[config.mk]
export PLATFORM = asap7
export DESIGN_NAME = param_counter
export DESIGN_NICKNAME = d
export VERILOG_FILES = /design/src/rtl/param_counter_pkg.sv /design/src/rtl/param_counter_next.sv /design/src/rtl/param_counter.sv
export SDC_FILE = /design/constraint.sdc
export NUM_CORES = 1
export LEC_CHECK = 0
export ABC_AREA = 1
export BUFFER_PORTS_ARGS = -buffer_cell BUFx2_ASAP7_75t_R
export CAP_MARGIN = 20
export CORE_MARGIN = 1.5
export CORE_UTILIZATION = 59
export CORNER = BC
export CTS_BUF_LIST = BUFx4_ASAP7_75t_R
export DETAILED_ROUTE_END_ITERATION = 7
export GPL_ROUTABILITY_DRIVEN = 0
export PLACE_DENSITY = 0.84
export SLEW_MARGIN = 15
export SYNTH_ARGS = -nofsm -noshare
export SYNTH_HDL_FRONTEND = slang
export SYNTH_HIERARCHICAL = 1
export SYNTH_MINIMUM_KEEP_SIZE = 0
export SYNTH_SLANG_ARGS = --single-unit
[constraint.sdc]
# times in ps, capacitances in fF
create_clock -name clk -period 250 [get_ports clk]
set_clock_uncertainty 10 [all_clocks]
set_input_delay 12.5 -clock clk [delete_from_list [all_inputs] [get_ports clk]]
set_output_delay 12.5 -clock clk [all_outputs]
set_load 1 [all_outputs]
[src/rtl/param_counter_pkg.sv]
// Shared constants and types for the parameterised up/down counter.
package param_counter_pkg;

    localparam logic MODE_WRAP = 1'b0;
    localparam logic MODE_SAT  = 1'b1;

    typedef enum logic [1:0] {
        ACT_HOLD = 2'd0,
        ACT_LOAD = 2'd1,
        ACT_STEP = 2'd2
    } act_e;

endpackage

[src/rtl/param_counter_next.sv]
// Combinational next-count and boundary-event detection for one enabled step.
module param_counter_next
    import param_counter_pkg::*;
#(
    parameter int unsigned WIDTH = 8
) (
    input  logic [WIDTH-1:0] i_cur,
    input  logic             i_up,
    input  logic             i_mode,
    input  logic [WIDTH-1:0] i_limit,
    output logic [WIDTH-1:0] o_next,
    output logic             o_boundary
);

    localparam logic [WIDTH-1:0] ONE  = {{(WIDTH-1){1'b0}}, 1'b1};
    localparam logic [WIDTH-1:0] ZERO = {WIDTH{1'b0}};

    logic [WIDTH-1:0] w_next;
    logic             w_boundary;

    // Step result; a value above limit counting down snaps to limit without an event.
    always_comb begin
        w_next     = i_cur;
        w_boundary = 1'b0;
        if (i_up) begin
            if (i_cur < i_limit) begin
                w_next = i_cur + ONE;
            end else begin
                w_boundary = 1'b1;
                w_next     = (i_mode == MODE_SAT) ? i_limit : ZERO;
            end
        end else begin
            if (i_cur > i_limit) begin
                w_next = i_limit;
            end else if (i_cur == ZERO) begin
                w_boundary = 1'b1;
                w_next     = (i_mode == MODE_SAT) ? ZERO : i_limit;
            end else begin
                w_next = i_cur - ONE;
            end
        end
    end

    assign o_next     = w_next;
    assign o_boundary = w_boundary;

endmodule

[src/rtl/param_counter.sv]
// Up/down counter with programmable limit, wrap/saturate modes, load,
// registered terminal-count pulse and sticky overflow flag.
module param_counter
    import param_counter_pkg::*;
#(
    parameter int unsigned     WIDTH = 8,
    parameter logic [WIDTH-1:0] INIT  = '0
) (
    input  logic             clk,
    input  logic             reset,
    input  logic             T,
    input  logic             up,
    input  logic             mode,
    input  logic [WIDTH-1:0] limit,
    input  logic             load,
    input  logic [WIDTH-1:0] load_val,
    input  logic             clr_ovf,
    output logic [WIDTH-1:0] out,
    output logic             tc,
    output logic             ovf
);

    logic [WIDTH-1:0] r_out;
    logic             r_tc;
    logic             r_ovf;
    logic [WIDTH-1:0] w_next;
    logic             w_bnd;
    act_e             w_act;

    param_counter_next #(.WIDTH(WIDTH)) u_next (
        .i_cur      (r_out),
        .i_up       (up),
        .i_mode     (mode),
        .i_limit    (limit),
        .o_next     (w_next),
        .o_boundary (w_bnd)
    );

    // Load outranks counting; reset is handled directly in the register block.
    always_comb begin
        w_act = ACT_HOLD;
        if (load) begin
            w_act = ACT_LOAD;
        end else if (T) begin
            w_act = ACT_STEP;
        end else begin
            w_act = ACT_HOLD;
        end
    end

    // Count, terminal-count and sticky-overflow registers.
    always_ff @(posedge clk) begin
        if (reset) begin
            r_out <= INIT;
            r_tc  <= 1'b0;
            r_ovf <= 1'b0;
        end else begin
            case (w_act)
                ACT_LOAD: begin
                    r_out <= load_val;
                    r_tc  <= 1'b0;
                end
                ACT_STEP: begin
                    r_out <= w_next;
                    r_tc  <= w_bnd;
                end
                default: begin
                    r_out <= r_out;
                    r_tc  <= 1'b0;
                end
            endcase
            // A new event beats a simultaneous clear.
            if ((w_act == ACT_STEP) && w_bnd) begin
                r_ovf <= 1'b1;
            end else if (clr_ovf) begin
                r_ovf <= 1'b0;
            end else begin
                r_ovf <= r_ovf;
            end
        end
    end

    assign out = r_out;
    assign tc  = r_tc;
    assign ovf = r_ovf;

endmodule

==> results of run 1 <==
## worst reg2reg max path: cells and delay by family (launching register included)
kind	cells	stage delay [ps]
simple gates	4	70
flops	1	36
buf+inv	4	70
compound gates	4	51
## flip-flops by register name, summed over array words and instances (netlist names)
signal,count
out,8
ovf,1
tc,1
## worst min-delay path by stage
stage | start | end | slack (ps) | cells after the start
finish | load_val[5] | out[5] | 2 | 5
global route | load_val[5] | out[5] | 3 | 5
CTS | load_val[6] | out[6] | 2 | 5
detailed placement | clr_ovf | ovf | 23 | 3
global placement | clr_ovf | ovf | 23 | 3
floorplan | clr_ovf | ovf | 11 | 2
## where the power goes
group          leakage [uW]  internal (uW)  switching, uW
clock network      0.000261           29.9           24.0
registers           0.00162           65.5           1.42
logic                0.0169           81.7            114
total                0.0188            177            140
## kinds of logic after synthesis
family	after synthesis	share of synthesized area, %
AOI/OAI and AO/OA	64	29.0
xor gates and xnor gates	12	7.80
buffers and inverters	43	11.0
DFF	10	11.7
and+or+nand+nor	99	40.4
## metrics by stage
stage,power [uW],setup TNS (ps)
6_report,317,0
2_1_floorplan,229,0
3_3_place_gp,256,0
4_1_cts,316,0
5_1_grt,327,-0.792
3_5_place_dp,258,0
## cells in the mapped netlist (all sizes together)
library cell / n / area [sq um]
OA21: 3 / 0.306
AND3: 2 / 0.175
BUF: 11 / 1.25
AND2: 15 / 1.31
AO21: 9 / 0.787
NOR2: 32 / 3.03
NOR3: 5 / 0.802
OAI21: 12 / 1.40
DFFHQN: 10 / 2.92
XOR2: 7 / 1.12
NAND3: 7 / 1.12
INV: 32 / 1.49
AOI21: 38 / 4.43
OR2: 1 / 0.0875
AOI22: 2 / 0.292
XNOR2: 5 / 0.816
NAND2: 37 / 3.53
## what timing repair did
action                                  4_1_cts  5_1_grt
hold endpoints to repair                     10        0
endpoints found under the setup margin        0        3
resized for setup                             0        2
setup buffers                                 0        0
hold buffers                                 17        0
## layout make-up
class / count / area [sq um]
clock inverter: 1 / 0.0583
inverter: 32 / 1.52
fill: 215 / 10.2
multi-input combinational: 175 / 19.2
clock buffer: 3 / 0.306
sequential: 10 / 2.92
tap: 46 / 1.34
timing repair buffer: 61 / 4.68
## per-layer routing
metal	wire [microns]	GRT usage (%)
M2	194	16.6
M7	0	0
M5	21	2.08
M6	0	0
M3	286	17.1
M4	45	2.01
==> flow_summary.ini, run 1 <==
[status]
status = finished clean

[pwr]
ir_drop_uv = 4200
p_leak_uw = 0.0188
power.density_nw_per_um2 = 10600

[cts]
htreeDepth = 1
clk_latency_ps = 36
cts_tree = built
cts_buffers = 3
ctsRootBufferMaster = BUFx4
cts_sinks = 10
cts.path.max_buffers = 2
cts.clk_slew.worst_paths_ps = 12

[floorplan]
initial_utilization_pct = 61.8
die_w_microns = 9.49
core_sq_um = 40.2
die_area_sq_um = 90.1
placementRows = 23
io_pins = 33
die_h_microns = 9.49

[flow_run]
cap_violations = 0

[min_path]
hold_class = in -> reg

[worst_setup_path]
cp_num_buf_inv = 4
critPathLaunch = out[3]
crit_fanout = 4
r2r_slack_ps = 8
r2r-end = out[2]
worstSetupEndpoint = out[2]
critPathMaxStageDelay_ps = 36
critPathTopFamily = buffers and inverters
crit_cells = 12
startpoint_type = register
cp_slowest_cell = DFFHQNx1
timing.rr.start = out[3]
crit_type = reg -> reg
cp-end-kind = register
crit_required_ps = 270
path_cells = INVx1, INVx1, BUFx3, NAND3x1, NOR3x1, NAND2x1, OA21x2, NAND2x1, AOI21x1, AOI21x1, AOI21x1, BUFx2
cpMostUsedCell = AOI21x1
r2r_cells = 12
critPathArrivalTime_ps = 263

[placement]
place_ws_ps = 8.96
dp_cells = 307
io_buffers = 32
dp_hpwl_microns = 431
post_dp_cell_area_sq_um = 28.4

[routing]
drt-pass1-iter-count = 2
drt_iter0_drc = 33
drtAntennaViolNets = 0
via_count = 2007
routedWlPerCell_microns = 1.67
drc_errors = 0
vias_per_cell = 6.12
wl_microns = 548

[sta]
min_period_ps = 242
holdWs_ps = 2.47
hold_viol = 0
relSlewSlack_pct = 83.1
fin_crit_sh_pct = 97.0
rsz0062_at_grt = yes
finalSetupViolCount = 0
tightest_slew_ps = 54.2
fmax_mhz = 4130
postLayoutSetupSlackWorst_ps = 7.62
drv_slew = 0

[yosys]
syn-instance-count = 228
syn_area_sq_um = 24.9
postSynthAreaPerCell_sq_um = 0.109
ys_ff_latch = 10
ys_seq_area_share_pct = 11.7
yosysWarnings = 33
syn_nets = 251
synthDistinctLibCells = 25

[layout]
drive_gt1_share_pct = 39.4
nets = 306
final_cell_mix = BUFx2 (49), AOI21x1 (38), NAND2x1 (32)
post-route-util_pct = 74.6
final_common_cell = BUFx2
finalNonFillerCells = 328
area_growth_pct = 20.8
final_cell_area_sq_um = 30.0
diodes = 0

[global_routing]
grt_start_max_net_pins = 14
track_usage_pct = 7.87
first_global_vias = 1962
grt-ovfl-total = 0
grt_pass1_wl_microns = 910
No activity file was read; power rests on OpenSTA's default activity.
==> run 2: changes to the inputs <==
CORE_MARGIN = not set   (was 1.5)
TNS_END_PERCENT = 10   (was not set)
clock period = 236 ps   (was 250 ps; I/O delays follow)
==> run 2 against run 1 <==
  * Clock power is 9.6% higher
  * Design area is 6.5% higher
  * Non-clock buffer count is 19 higher
  * Register-to-register slack worse by 4 ps
  * Sequential share of layout area is 0.59 points lower
  * Wire length is 4.2% higher
  * Critical endpoint is now out[0]
  * Largest power group unchanged
==> flow_summary.ini, run 2 (synthesis results as in run 1) <==
[status]
status = finished clean

[sta]
tightest_slew_ps = 51.7
rsz0062_at_grt = yes
hold_viol = 0
min_period_ps = 232
relSlewSlack_pct = 83.9
finalSetupTns_ps = 0
drv_slew = 0
fmax_mhz = 4310
postLayoutSetupSlackWorst_ps = 3.92
fin_crit_sh_pct = 98.3
finalSetupViolCount = 0

[layout]
diodes = 0
drive_gt1_share_pct = 46.2
final_common_cell = BUFx2
area_growth_pct = 28.5
largest_reg_flops = 8
final_cell_mix = BUFx2 (47), AOI21x1 (38), NAND2x1 (32)
finalNonFillerCells = 347
nets = 325
post-route-util_pct = 80.1

[min_path]
worstHoldStart = load_val[1]
worstHoldEndpoint = out[1]
min_path_cells = 5
hold_class = in -> reg

[worst_setup_path]
r2r-end = out[0]
crit_fanout = 3
startpoint_type = register
crit_type = reg -> reg
r2r_cells = 13
crit_required_ps = 254
timing.rr.start = out[3]
cp-end-kind = register
critPathArrivalTime_ps = 250
r2r_slack_ps = 4

[global_routing]
first_global_vias = 1966
grt_start_max_net_pins = 13
grt_pass1_wl_microns = 865
track_usage_pct = 9.88
grt-ovfl-total = 0

[cts]
cts_sinks = 10
cts.clk_slew.worst_paths_ps = 13
cts_buffers = 3
ctsRootBufferMaster = BUFx4
htreeDepth = 1
cts.path.max_buffers = 2
clk_latency_ps = 37
cts_tree = built

[floorplan]
die_w_microns = 8.49
initial_utilization_pct = 62.3
io_pins = 33
die_area_sq_um = 72.1
placementRows = 23
die_h_microns = 8.49
core_sq_um = 39.9

[pwr]
power.density_nw_per_um2 = 11200
p_leak_uw = 0.0212
ir_drop_uv = 4700
total_power_uw = 359

[routing]
drt-pass1-iter-count = 4
drc_errors = 0
wl_microns = 571
vias_per_cell = 5.97
routedWlPerCell_microns = 1.65
drtAntennaViolNets = 0
via_count = 2073
drt_iter0_drc = 27

[placement]
place_ws_ps = 1.65
io_buffers = 32
dp_hpwl_microns = 417
dp_cells = 318

[flow_run]
cap_violations = 0
## run 2: changes by cell type in the layout (fill, tap and decap cells not counted)
cell / previous run / this run
INVx1: 25 / 16
INVx2: 7 / 16
BUFx3: 11 / 30
BUFx2: 49 / 47
BUFx6f: 1 / 3
## run 2: where the power goes
group / switching (uW) / leakage (uW) / internal, uW
clock network: 27.4 / 0.000261 / 31.7
logic: 126 / 0.0193 / 102
registers: 2.49 / 0.00162 / 69.3
total: 156 / 0.0212 / 203
## run 2: routing by layer
metal / wire length [microns] / vias to the layer above / track usage (%)
M5: 19 / 0 / 2.19
M6: 0 / 0 / 0
M1: - / 865 / -
M4: 48 / 20 / 2.56
M2: 186 / 1084 / 19.8
M7: 0 / - / 0
M3: 317 / 104 / 22.8
## run 2: area by class of cell
class                           count  area [sq um]
Fill cell                         204          7.93
Multi-Input combinational cell    175          19.2
Tap cell                           46          1.34
Sequential cell                    10          2.92
Timing Repair Buffer               80          6.49
Inverter                           32          1.65
Clock buffer                        3         0.306
Clock inverter                      1        0.0583
## run 2: how the worst max path moves through the flow
stage / startpoint / end / slack (ps) / cells past startpoint
2_1_floorplan: out[4] / out[4] / -0.2 / 13
3_3_place_gp: out[1] / out[3] / 4 / 12
3_5_place_dp: out[6] / out[3] / 2 / 13
4_1_cts: out[6] / out[3] / 1 / 13
5_1_grt: out[3] / out[0] / -4 / 13
6_report: out[3] / out[0] / 4 / 13
## run 2: stage by stage
step	hold WS (ps)	area [sq um]
2_1_floorplan	10.6	25.0
3_3_place_gp	21.7	29.5
3_5_place_dp	22.2	29.5
4_1_cts	1.98	31.0
5_1_grt	2.60	32.0
6_report	1.91	32.0
## run 2: critical path, cell delays in order, from the launching register on
cell	delay (ps)
DFFHQNx1	41
INVx2	13
XNOR2x2	28
NAND2x2	11
NOR2x1	9
NAND2x1	10
NOR2x1	15
BUFx3	17
BUFx3	12
NOR3x1	10
AOI21x1	8
OAI21x1	13
AOI21x1	12
AOI21x1	10
## run 2: what timing repair did
action,in CTS,in global routing
gates resized for setup,0,4
endpoints found under the hold margin,10,0
setup buffers,0,9
hold buffers,15,0
setup endpoints to repair,0,7
